[src/rtl/pipe_pkg.sv]
// Shared MEM/WB pipeline types: payload and control field layouts, plus the
// occupancy states of the skid stage between MEM and WB.
package pipe_pkg;

  // Three spare bits keep the payload byte-aligned at 136 bits.
  typedef struct packed {
    logic [2:0]  spare;
    logic [4:0]  rd;
    logic [31:0] pc4;
    logic [31:0] alu;
    logic [31:0] imm;
    logic [31:0] dmem;
  } memwb_data_t;

  typedef struct packed {
    logic [1:0] wb_sel;
    logic       reg_write_en;
  } memwb_ctrl_t;

  localparam int MEMWB_DATA_W = $bits(memwb_data_t);
  localparam int MEMWB_CTRL_W = $bits(memwb_ctrl_t);

  // Encoding equals the number of words held, so it doubles as OCCUPANCY.
  typedef enum logic [1:0] {
    ST_EMPTY = 2'd0,
    ST_ONE   = 2'd1,
    ST_FULL  = 2'd2
  } skid_state_e;

endpackage

[src/rtl/pipe_skid_stage.sv]
// Two-entry skid buffer between MEM and WB: full throughput with a registered
// IN_READY, flush support and a saturating downstream bubble counter.
module pipe_skid_stage
  import pipe_pkg::*;
#(
  parameter int DATA_W = MEMWB_DATA_W,
  parameter int CTRL_W = MEMWB_CTRL_W,
  parameter int CNT_W  = 16
) (
  input  logic              CLK,
  input  logic              RST,
  input  logic              IN_VALID,
  output logic              IN_READY,
  input  logic [DATA_W-1:0] IN_DATA,
  input  logic [CTRL_W-1:0] IN_CTRL,
  output logic              OUT_VALID,
  input  logic              OUT_READY,
  output logic [DATA_W-1:0] OUT_DATA,
  output logic [CTRL_W-1:0] OUT_CTRL,
  input  logic              FLUSH,
  output logic [1:0]        OCCUPANCY,
  output logic [CNT_W-1:0]  BUBBLE_CNT
);

  skid_state_e       state_q, state_d;
  logic [DATA_W-1:0] main_data_q, main_data_d;
  logic [CTRL_W-1:0] main_ctrl_q, main_ctrl_d;
  logic [DATA_W-1:0] skid_data_q, skid_data_d;
  logic [CTRL_W-1:0] skid_ctrl_q, skid_ctrl_d;
  logic [CNT_W-1:0]  bubble_q, bubble_d;
  logic              out_valid, accept, pop;

  // Ready depends only on the state register, never on OUT_READY.
  assign IN_READY  = (state_q != ST_FULL);
  assign out_valid = (state_q != ST_EMPTY);
  assign accept    = IN_VALID & IN_READY;
  assign pop       = out_valid & OUT_READY;

  always_comb begin
    // NOTE: every signal gets a default before any branch, so no path leaves
    // a combinational output unassigned and no latch is inferred.
    state_d     = state_q;
    main_data_d = main_data_q;
    main_ctrl_d = main_ctrl_q;
    skid_data_d = skid_data_q;
    skid_ctrl_d = skid_ctrl_q;
    bubble_d    = bubble_q;

    if (OUT_READY && !out_valid && (bubble_q != '1)) begin
      bubble_d = bubble_q + 1'b1;
    end

    if (FLUSH) begin
      state_d = ST_EMPTY;
    end else begin
      case (state_q)
        ST_EMPTY: begin
          if (accept) begin
            state_d     = ST_ONE;
            main_data_d = IN_DATA;
            main_ctrl_d = IN_CTRL;
          end
        end
        ST_ONE: begin
          case ({accept, pop})
            2'b11: begin
              main_data_d = IN_DATA;
              main_ctrl_d = IN_CTRL;
            end
            2'b10: begin
              state_d     = ST_FULL;
              skid_data_d = IN_DATA;
              skid_ctrl_d = IN_CTRL;
            end
            2'b01:   state_d = ST_EMPTY;
            default: ;
          endcase
        end
        ST_FULL: begin
          if (pop) begin
            state_d     = ST_ONE;
            main_data_d = skid_data_q;
            main_ctrl_d = skid_ctrl_q;
          end
        end
        default: state_d = ST_EMPTY;
      endcase
    end
  end

  // NOTE: state uses non-blocking assignments so every register samples the
  // pre-edge values computed above, independent of process ordering.
  always_ff @(posedge CLK) begin
    if (RST) begin
      state_q     <= ST_EMPTY;
      main_data_q <= '0;
      main_ctrl_q <= '0;
      skid_ctrl_q <= '0;
      bubble_q    <= '0;
    end else begin
      state_q     <= state_d;
      main_data_q <= main_data_d;
      main_ctrl_q <= main_ctrl_d;
      skid_ctrl_q <= skid_ctrl_d;
      bubble_q    <= bubble_d;
    end
  end

  // NOTE: the skid payload is never read before it is written, so it carries
  // no reset and stays a plain data register.
  always_ff @(posedge CLK) begin
    skid_data_q <= skid_data_d;
  end

  assign OUT_VALID  = out_valid;
  assign OUT_DATA   = main_data_q;
  assign OUT_CTRL   = out_valid ? main_ctrl_q : '0;
  assign OCCUPANCY  = state_q;
  assign BUBBLE_CNT = bubble_q;

endmodule

[config.mk]
export PLATFORM = ihp-sg13g2
export DESIGN_NAME = pipe_skid_stage
export DESIGN_NICKNAME = d
export VERILOG_FILES = /design/src/rtl/pipe_pkg.sv /design/src/rtl/pipe_skid_stage.sv
export SDC_FILE = /design/constraint.sdc
export NUM_CORES = 1
export LEC_CHECK = 0
export BUFFER_PORTS_ARGS = -buffer_cell sg13g2_buf_2
export CORE_MARGIN = 20
export CORE_UTILIZATION = 60
export DETAILED_ROUTE_END_ITERATION = 8
export PLACE_DENSITY = 0.95
export SYNTH_ARGS = -nofsm -noshare
export SYNTH_HDL_FRONTEND = slang
export SYNTH_SLANG_ARGS = --single-unit
[constraint.sdc]
create_clock -name CLK -period 2.8 [get_ports CLK]
set_input_delay 0.56 -clock CLK [delete_from_list [all_inputs] [get_ports CLK]]
set_output_delay 0.56 -clock CLK [all_outputs]
set_load 0.01 [all_outputs]
[ihp-sg13g2_excerpts/config.mk]
# Excerpt of ihp-sg13g2/config.mk
# The design's config.mk overrides what is set with ?=.
export DONT_USE_CELLS += \
sg13g2_lgcp_1 \
sg13g2_sighold \
sg13g2_slgcp_1 \
sg13g2_dfrbp_2
export IO_PLACER_V ?= Metal2
export IO_PLACER_H ?= Metal3
export MIN_ROUTING_LAYER    ?= Metal2
export MAX_ROUTING_LAYER    ?= Metal5
[ihp-sg13g2_excerpts/tech.lef]
# Excerpt of ihp-sg13g2/lef/sg13g2_tech.lef
LAYER Metal2
  TYPE ROUTING ;
  DIRECTION VERTICAL ;
  PITCH 0.48 ;
  WIDTH 0.20 ;
END Metal2
LAYER Metal3
  TYPE ROUTING ;
  DIRECTION HORIZONTAL ;
  PITCH 0.42 ;
  WIDTH 0.20 ;
END Metal3
LAYER Metal4
  TYPE ROUTING ;
  DIRECTION VERTICAL ;
  PITCH 0.48 ;
  WIDTH 0.20 ;
END Metal4
LAYER Metal5
  TYPE ROUTING ;
  DIRECTION HORIZONTAL ;
  PITCH 0.42 ;
  WIDTH 0.20 ;
END Metal5
# Excerpt of ihp-sg13g2/lef/sg13g2_stdcell.lef
SITE CoreSite
  CLASS CORE ;
  SIZE 0.48 BY 3.78 ;
END CoreSite
[ihp-sg13g2_excerpts/setRC.tcl]
# Excerpt of ihp-sg13g2/setRC.tcl
# Resistance in kohm and capacitance in pF, per um of wire. Final timing uses extracted values instead.
set_layer_rc -layer Metal2 -resistance 2.53519E-03 -capacitance 1.69121E-04
set_layer_rc -layer Metal3 -resistance 1.54329E-03 -capacitance 1.82832E-04
set_layer_rc -layer Metal4 -resistance 6.31424E-04 -capacitance 1.66454E-04
set_layer_rc -layer Metal5 -resistance 6.84051E-04 -capacitance 8.57431E-05
set_wire_rc -signal -resistance 2.07259E-03 -capacitance 1.73072E-04
set_wire_rc -clock -resistance 2.48603E-03 -capacitance 1.44812E-04
[ihp-sg13g2_excerpts/cells.lib]
/* Excerpt of the cell library that the flow read, with its values unchanged. Cells: for some kinds
   of gate, the type with the most instances after synthesis of run 1. It also covers part of the
   worst setup path after synthesis of run 1. Delay tables are given for some arcs of that path, cut
   to the rows and columns near its slews and loads. Where several tables fit an arc's edges, the
   slowest sets its delay; tables that set no delay on this path are left out. Everything else is
   left out. */
/* ihp-sg13g2/lib/sg13g2_stdcell_typ_1p20V_25C.lib */
library (sg13g2_stdcell_typ_1p20V_25C) {
  delay_model : table_lookup;
  capacitive_load_unit (1,pf);
  leakage_power_unit : "1pW";
  time_unit : "1ns";
  voltage_unit : "1V";
  input_threshold_pct_fall : 50;
  input_threshold_pct_rise : 50;
  nom_temperature : 25;
  nom_voltage : 1.2;
  output_threshold_pct_fall : 50;
  output_threshold_pct_rise : 50;
  slew_lower_threshold_pct_fall : 20;
  slew_lower_threshold_pct_rise : 20;
  slew_upper_threshold_pct_fall : 80;
  slew_upper_threshold_pct_rise : 80;
  operating_conditions (sg13g2_stdcell_typ_1p20V_25C) {
    process : 1;
    temperature : 25;
    voltage : 1.2;
  }
  lu_table_template (TIMING_DELAY_7x7ds1) {
    variable_1 : input_net_transition;
    variable_2 : total_output_net_capacitance;
  }
  cell (sg13g2_a21oi_1) {
    area : 9.072;
    cell_leakage_power : 114.477;
    pin (Y) {
      direction : "output";
      function : "!((A1*A2)+B1)";
      max_capacitance : 0.3;
    }
    pin (A1) {
      direction : "input";
      capacitance : 0.00301392;
    }
    pin (A2) {
      direction : "input";
      capacitance : 0.00304949;
    }
    pin (B1) {
      direction : "input";
      capacitance : 0.00287829;
    }
  }
  cell (sg13g2_buf_1) {
    area : 7.2576;
    cell_leakage_power : 110.317;
    pin (X) {
      direction : "output";
      function : "A";
      max_capacitance : 0.3;
    }
    pin (A) {
      direction : "input";
      capacitance : 0.00226339;
    }
  }
  cell (sg13g2_buf_4) {
    area : 14.5152;
    pin (X) {
      direction : "output";
      function : "A";
      max_capacitance : 1.2;
      timing () {
        related_pin : "A";
        timing_sense : positive_unate;
        timing_type : combinational;
        cell_rise (TIMING_DELAY_7x7ds1) {
          index_1 ("0.0186, 0.0966, 0.174");
          index_2 ("0.001, 0.0936");
          values ( \
            "0.0708627, 0.146472", \
            "0.112562, 0.189354", \
            "0.142069, 0.221334" \
          );
        }
      }
    }
    pin (A) {
      direction : "input";
      capacitance : 0.00370215;
    }
  }
  cell (sg13g2_dfrbpq_1) {
    area : 48.9888;
    cell_leakage_power : 510.516;
    pin (Q) {
      direction : "output";
      function : "IQ";
      max_capacitance : 0.3;
    }
    pin (CLK) {
      direction : "input";
      capacitance : 0.00276968;
    }
    pin (D) {
      direction : "input";
      capacitance : 0.00141962;
    }
    pin (RESET_B) {
      direction : "input";
      capacitance : 0.00508666;
    }
    ff (IQ,IQN) {
      clear : "RESET_B'";
      clocked_on : "CLK";
      next_state : "D";
    }
  }
  cell (sg13g2_inv_1) {
    area : 5.4432;
    pin (Y) {
      direction : "output";
      function : "!(A)";
      max_capacitance : 0.3;
      timing () {
        related_pin : "A";
        timing_sense : negative_unate;
        timing_type : combinational;
        cell_fall (TIMING_DELAY_7x7ds1) {
          index_1 ("0.0186, 0.0966");
          index_2 ("0.001, 0.0234");
          values ( \
            "0.0198838, 0.0721482", \
            "0.0396842, 0.11785" \
          );
        }
      }
    }
    pin (A) {
      direction : "input";
      capacitance : 0.00286745;
    }
  }
  cell (sg13g2_mux2_1) {
    area : 18.144;
    cell_leakage_power : 246.339;
    pin (X) {
      direction : "output";
      function : "(!S*A0)+(S*A1)";
      max_capacitance : 0.3;
      timing () {
        related_pin : "S";
        timing_sense : negative_unate;
        timing_type : combinational;
        when : "(A0 * !A1)";
        cell_fall (TIMING_DELAY_7x7ds1) {
          index_1 ("0.0966, 0.174");
          index_2 ("0.001, 0.0234");
          values ( \
            "0.171992, 0.237997", \
            "0.193266, 0.259153" \
          );
        }
      }
    }
    pin (A0) {
      direction : "input";
      capacitance : 0.00278055;
    }
    pin (A1) {
      direction : "input";
      capacitance : 0.00288461;
    }
    pin (S) {
      direction : "input";
      capacitance : 0.00505031;
    }
  }
  cell (sg13g2_nor3_1) {
    area : 9.072;
    cell_leakage_power : 95.0841;
    pin (Y) {
      direction : "output";
      function : "!(A+B+C)";
      max_capacitance : 0.3;
    }
    pin (A) {
      direction : "input";
      capacitance : 0.00301098;
    }
    pin (B) {
      direction : "input";
      capacitance : 0.00302226;
    }
    pin (C) {
      direction : "input";
      capacitance : 0.00289876;
    }
  }
  cell (sg13g2_nor4_2) {
    area : 21.7728;
    pin (Y) {
      direction : "output";
      function : "!(A+B+C+D)";
      max_capacitance : 0.6;
      timing () {
        related_pin : "B";
        timing_sense : negative_unate;
        timing_type : combinational;
        cell_rise (TIMING_DELAY_7x7ds1) {
          index_1 ("0.0186, 0.0966");
          index_2 ("0.001, 0.0468");
          values ( \
            "0.106402, 0.381209", \
            "0.131772, 0.407908" \
          );
        }
      }
    }
    pin (A) {
      direction : "input";
      capacitance : 0.00575888;
    }
    pin (B) {
      direction : "input";
      capacitance : 0.00571716;
    }
    pin (C) {
      direction : "input";
      capacitance : 0.00567206;
    }
    pin (D) {
      direction : "input";
      capacitance : 0.00553397;
    }
  }
}
# ---- Use of the excerpt's cells after synthesis of run 1
# cell count area_um2
set synth_cells_by_type {}
lappend synth_cells_by_type {dfrbpq_1 296 14500.7}
lappend synth_cells_by_type {nor3_1 288 2612.7}
lappend synth_cells_by_type {mux2_1 280 5080.3}
lappend synth_cells_by_type {a21oi_1 156 1415.2}
lappend synth_cells_by_type {buf_1 56 406.4}
lappend synth_cells_by_type {buf_4 23 333.8}
lappend synth_cells_by_type {inv_1 9 49.0}
lappend synth_cells_by_type {nor4_2 2 43.5}
lappend synth_cells_by_type {{other types (22)} 121 1351.7}
lappend synth_cells_by_type {{all cells} 1231 25793.5}

# ---- Worst setup path after synthesis of run 1, arc by arc
# No wires, ideal clock.
dict set report synth_path_start {
  path_type {input -> register}
  input_arrival_ns 0.5600
}
# cell arc edges input_slew_ns load_pF arc_delay_ns t_out_ns
set synth_path_arcs {}
lappend synth_path_arcs {buf_4 {A to X} {rise to rise} 0.0000 0.0288 0.0835 0.6435}
lappend synth_path_arcs {inv_1 {A to Y} {rise to fall} 0.0449 0.0203 0.0792 0.7227}
lappend synth_path_arcs {or4_1 {A to X} {fall to fall} 0.0709 0.0036 0.2138 0.9365}
lappend synth_path_arcs {buf_4 {A to X} {fall to fall} 0.0440 0.0272 0.0929 1.0293}
lappend synth_path_arcs {nor4_2 {B to Y} {fall to rise} 0.0362 0.0051 0.1367 1.1660}
lappend synth_path_arcs {mux2_1 {S to X} {rise to fall} 0.1093 0.0014 0.1768 1.3428}
dict set report synth_capture {
  t_arrival_ns 1.3428
  t_required_ns 2.6782
  setup_slack_ns 1.3354
}

==> results.json, run 1 <==
{
  "outcome": "finished, final reports clean",
  "postRouteAntennaNets": 0,
  "finalWorstSetupSlack_ns": 0.686,
  "boundaryPins": 303,
  "setup.worst_path.start_class": "flop",
  "synth-simple-area-share_pct": 12.7,
  "hold_class": "reg -> reg",
  "seq_area_um2": 14500,
  "period_needed_ns": 2.11,
  "cts_buffers": 46,
  "yosysSeqAreaShare_pct": 56.2,
  "cellPowerDensity_nw_per_um2": 343,
  "tns_ns": 0,
  "post_cts_resized": 0,
  "first_pass_iters": 5,
  "die_height_um": 247,
  "instances_no_fill": 1944,
  "synth_compound_gate_area_share_pct": 5.87,
  "hpwl_mm": 47.3,
  "critPathMaxStageDelay_ns": 0.60,
  "core_area_um2": 42200,
  "grt-ovfl-total": 0,
  "synth.most_common_cell": "dfrbpq_1",
  "leakagePower_nw": 865,
  "avgViaCountPerCell": 6.29,
  "power_switching_mw": 1.97,
  "start_util_pct": 61.1,
  "use_metal3_pct": 19.7,
  "clk_pin_slew_worst_paths_ns": 0.03,
  "finClkSkew_ns": 0.00600,
  "multiInputGateArea_um2": 9860,
  "rrSetupSlack_ns": 0.69,
  "placed_area_um2": 30700,
  "grt_pass1_vias": 12400,
  "root_buffer": "buf_8",
  "design_area_um2": 32800,
  "yosys.area.top_type_share_pct": 56.2,
  "rsz0062_at_grt": "no",
  "gp_congestion": 0.586,
  "antenna_found_initial": 0,
  "postSynthCellCount": 1231,
  "clk_path_buf_depth": 3,
  "yosysWarningCount": 1,
  "htree_levels": 3,
  "vias": 12200,
  "nets": 2087,
  "pwr-share-seq_pct": 59.6,
  "dpl_worst_slack_ns": 0.490,
  "drv_slew": 0,
  "synth_ff_type": "dfrbpq_1",
  "post-route-period-util_pct": 75.5,
  "max_freq_mhz": 473,
  "grt_use_metal4_pct": 0.676,
  "cp_common_cell": "buf_1",
  "synth_seq_cells": 296,
  "cap_violations": 0,
  "synth_commonest_cells": "dfrbpq_1 (296), nor3_1 (288), mux2_1 (280), a21oi_1 (156), buf_1 (56)",
  "synth_mux_area_share_pct": 19.7,
  "fin_hold_ws_ns": 0.290,
  "path_cells": "buf_1 > nand2b_1 > o21ai_1 > buf_1 > buf_1 > a21oi_1 > nor3_1",
  "port_buffers": 302,
  "final_core_util_pct": 77.6,
  "drive_gt1_share_pct": 19.5,
  "drv_fanout": 0,
  "globalRoutemetal2Util_pct": 34.7,
  "path_class": "reg -> reg",
  "relSlewSlack_pct": 72.5,
  "cp_slowest_cell": "o21ai_1",
  "area_growth_pct": 27.0,
  "clock_sinks": 296,
  "cp_max_fo": 8,
  "post_cts.repair.setup_buffers": 0,
  "path_delay_family": "compound AO/OA/AOI/OAI gates",
  "diodes": 0,
  "std_cell_rows": 54,
  "p_sw_share_pct": 17.5,
  "cts_tree": "done",
  "drtIter0Drc": 1064,
  "num-fill-cells": 1491,
  "clock_latency_ns": 0.31,
  "track_usage_pct": 13.3,
  "yosysUniqueCellTypes": 30,
  "clockPowerShare_pct": 31.7,
  "die_w_um": 247,
  "dieArea_um2": 61200,
  "holdBufCountCts": 0,
  "synthTopCellsByArea": "dfrbpq_1 (56%), mux2_1 (20%), nor3_1 (10%)",
  "cp_num_buf_inv": 3,
  "synth_area_per_cell_um2": 21.0,
  "p_int_mw": 9.27,
  "wirelength_mm": 63.6,
  "worst_slew_pin_slew_ns": 0.690,
  "synth_xor_area_share_pct": 0,
  "dp_cells": 1895,
  "synth_comb_area_leader": "multiplexers",
  "wl_per_cell_um": 32.7,
  "crit_arrival_ns": 2.25,
  "required_ns": 2.93,
  "setup_viol": 0,
  "finalHoldViolCount": 0,
  "tapCellCount": 0,
  "grt_max_degree": 9,
  "combPwrFrac_pct": 8.6,
  "top_usage_layer": "Metal2",
  "cp-end-kind": "flop",
  "drc": 0,
  "yosysTopAreaCell": "dfrbpq_1",
  "totalPowerFinal_mw": 11.2,
  "vdd_drop_max_mv": 15.6,
  "netlist_area_um2": 25800,
  "grt_first_pass_wirelength_mm": 94.7
}
cells in the final DEF (no fill, tap or decap):
master      n
a21oi_1   156
a221oi_1    1
a22oi_1     1
and2_1      6
and4_1      2
buf_1     166
buf_16     40
buf_2     324
buf_8      10
dfrbpq_1  296
inv_1       9
inv_4       1
mux2_1    280
nand2_1    10
nand2_2     1
nand2b_1    6
nand3_1     7
nand3b_1    2
nand4_1     6
nor2_1      9
nor2_2      1
nor2b_1    10
nor3_1    288
nor4_1      4
nor4_2      2
o21ai_1     8
or3_1       1
or4_1       1
tiehi     296
power groups by stage:
stage / Sequential, mW / Clock, mW / Combinational, mW
after floorplan: 6.68 / 0 / 0.569
final: 6.70 / 3.57 / 0.968
after global routing: 6.74 / 3.70 / 1.05
after detailed placement: 6.73 / 0 / 0.918
after CTS: 6.70 / 3.56 / 0.947
after global placement: 6.70 / 0 / 0.874
layer usage:
layer / routed length (µm) / vias up
Metal1: - / 5800
Metal2: 33400 / 5801
Metal3: 26500 / 604
Metal4: 3510 / 24
Metal5: 113 / -
cell type report:
cell class,count,share of cell area [%]
multi-input cells,802,30.1
tie cells,296,6.56
inverters,10,0.183
repair buffers,491,12.7
flip-flops and latches,296,44.3
clock buffers,49,6.19
worst register-to-register path: cells and delay by family (launching register included):
kind,cells,stage delay [ns]
AOI/OAI and AO/OA,2,0.73
DFF,1,0.18
buffers and inverters,3,0.61
and+or+nand+nor,2,0.42
final timing paths:
| path | start | cells past startpoint | end |
|---|---|---|---|
| worst max-delay path | OCCUPANCY[1] | 7 | OUT_DATA[9] |
| worst min-delay path | OUT_DATA[125] | 2 | OUT_DATA[125] |
| worst max register to register | OCCUPANCY[1] | 7 | OUT_DATA[9] |
| worst min register to register | OUT_DATA[125] | 2 | OUT_DATA[125] |
flip-flops by register name (all words and copies together) (netlist names):
name         flops
skid_data_q    136
OUT_DATA       136
skid_ctrl_q      3
main_ctrl_q      3
BUBBLE_CNT      16
OCCUPANCY        2
kinds of logic (layout without fill, tap and decap cells):
logic type             after synthesis  in the layout
and+or+nand+nor                    356            356
buffers and inverters              132            550
other                                1            296
AOI/OAI and AO/OA                  166            166
muxes                              280            280
DFF                                296            296
(Power assumes the default switching activity.)
==> run 2: changes to the inputs <==
--- a/config.mk
+++ b/config.mk
@@ -7,9 +7,9 @@
 export LEC_CHECK = 0
 export BUFFER_PORTS_ARGS = -buffer_cell sg13g2_buf_2
 export CORE_MARGIN = 20
-export CORE_UTILIZATION = 60
+export CORE_UTILIZATION = 50
 export DETAILED_ROUTE_END_ITERATION = 8
-export PLACE_DENSITY = 0.95
+export PLACE_DENSITY = 0.86
 export SYNTH_ARGS = -nofsm -noshare
 export SYNTH_HDL_FRONTEND = slang
 export SYNTH_SLANG_ARGS = --single-unit
==> constraint.sdc (replaced) <==
create_clock -name CLK -period 1.8 [get_ports CLK]
set_input_delay 0.36 -clock CLK [delete_from_list [all_inputs] [get_ports CLK]]
set_output_delay 0.36 -clock CLK [all_outputs]
set_load 0.01 [all_outputs]
==> results.json, run 2 (synthesized netlist as in run 1, its figures left out) <==
{
  "worst_slew_pin_slew_ns": 0.415,
  "fin_hold_ws_ns": 0.252,
  "final_cell_mix": "buf_2 (332), dfrbpq_1 (296), tiehi (296)",
  "die_w_um": 267,
  "hpwl_mm": 45.9,
  "num-fill-cells": 2321,
  "cts_tree": "done",
  "hold_class": "in -> reg",
  "finClkSkew_ns": 0.00946,
  "drc": 0,
  "endpoint": "IN_READY",
  "nets": 2086,
  "tapCellCount": 0,
  "leakagePower_nw": 1340,
  "cellPowerDensity_nw_per_um2": 526,
  "required_ns": 1.44,
  "drv_slew": 0,
  "post-route-period-util_pct": 88.7,
  "placed_area_um2": 31000,
  "grt_max_degree": 9,
  "design_area_um2": 33000,
  "root_buffer": "buf_8",
  "path_class": "reg -> out",
  "clock_latency_ns": 0.30,
  "first_pass_iters": 5,
  "postRouteAntennaNets": 0,
  "finalHoldViolCount": 0,
  "dieArea_um2": 71400,
  "period_needed_ns": 1.60,
  "grt-ovfl-total": 0,
  "boundaryPins": 303,
  "post_cts_resized": 0,
  "clock_sinks": 296,
  "core_area_um2": 50500,
  "diodes": 0,
  "start_util_pct": 51.0,
  "drv_fanout": 0,
  "worstHoldStart": "IN_DATA[118]",
  "r2r_cells": 8,
  "wirelength_mm": 58.2,
  "drtIter0Drc": 578,
  "std_cell_rows": 59,
  "tns_ns": 0,
  "rrSetupSlack_ns": 0.27,
  "drive_gt1_share_pct": 20.9,
  "antenna_found_initial": 0,
  "seq_area_um2": 14500,
  "rsz0062_at_grt": "no",
  "setup_viol": 0,
  "grt_pass1_vias": 11700,
  "port_buffers": 302,
  "multiInputGateArea_um2": 9860,
  "cts_buffers": 46,
  "cp_max_fo": 8,
  "crit_path_start": "OCCUPANCY[1]",
  "cp-end-kind": "output port",
  "relSlewSlack_pct": 83.4,
  "avgViaCountPerCell": 5.84,
  "area_growth_pct": 27.9,
  "vdd_drop_max_mv": 6.00,
  "outcome": "finished, final reports clean",
  "holdBufCountCts": 0,
  "htree_levels": 3,
  "vias": 11300,
  "grt_first_pass_wirelength_mm": 87.2,
  "mostFrequentLayoutCell": "buf_2",
  "cap_violations": 0,
  "crit_arrival_ns": 1.24,
  "post_cts.repair.setup_buffers": 0,
  "die_height_um": 267,
  "clk_pin_slew_worst_paths_ns": 0.03,
  "setup.worst_path.start_class": "flop",
  "gp_congestion": 0.592,
  "max_freq_mhz": 626,
  "totalPowerFinal_mw": 17.3,
  "track_usage_pct": 10.4,
  "wl_per_cell_um": 29.9,
  "reg2reg_from": "OCCUPANCY[0]",
  "reg2reg_to": "OUT_DATA[0]",
  "clk_path_buf_depth": 3
}
run 2: changes by cell type in the layout (fill, tap and decap cells not counted):
cell / previous run / this run
buf_8: 10 / 19
buf_1: 166 / 137
buf_4: 0 / 11
buf_2: 324 / 332
run 2: worst min-delay path by stage:
stage                             to  slack (ns)  depth (start not counted)
finish              skid_data_q[118]        0.25                          2
global route         skid_data_q[74]        0.20                          2
CTS                  skid_data_q[74]        0.22                          2
detailed placement      OUT_DATA[45]        0.29                          2
global placement         OUT_DATA[9]        0.28                          2
floorplan             main_ctrl_q[0]        0.27                          2
run 2: worst max-delay path, cell delays in order (launching register included):
cell      delay [ns]
dfrbpq_1        0.25
nand2b_1        0.29
buf_1           0.25
buf_2           0.14
run 2: area by class of cell:
| class | count | area share, % |
|---|---|---|
| tie | 296 | 6.51 |
| inverter | 10 | 0.181 |
| sequential | 296 | 43.9 |
| multi-input combinational | 802 | 29.9 |
| clock buffer | 49 | 6.14 |
| timing repair buffer | 490 | 13.3 |
run 2: where the power goes:
group	internal, mW	switching [mW]	total, mW
combinational	0.755	0.710	1.47
clock	3.58	1.88	5.46
sequential	10.1	0.333	10.4
total	14.4	2.92	17.3
run 2: metrics by stage:
stage | utilization, % | std cells | setup slack, ns
after floorplan | - | 1526 | 0.535
after global placement | 61.3 | 1894 | 0.229
after detailed placement | 61.3 | 1894 | 0.126
after CTS | 65.3 | 1943 | 0.155
after global routing | 65.3 | 1943 | 0.0725
final | 65.3 | 1943 | 0.203
run 2: per-layer routing:
layer	global-route usage [%]	part of all wire, %	vias up	wire length (µm)
Metal5	0	0.014	-	8
Metal4	0.174	2.6	5	1490
Metal3	16.4	44	279	25400
Metal2	26.1	54	5239	31300
Metal1	-	-	5816	-
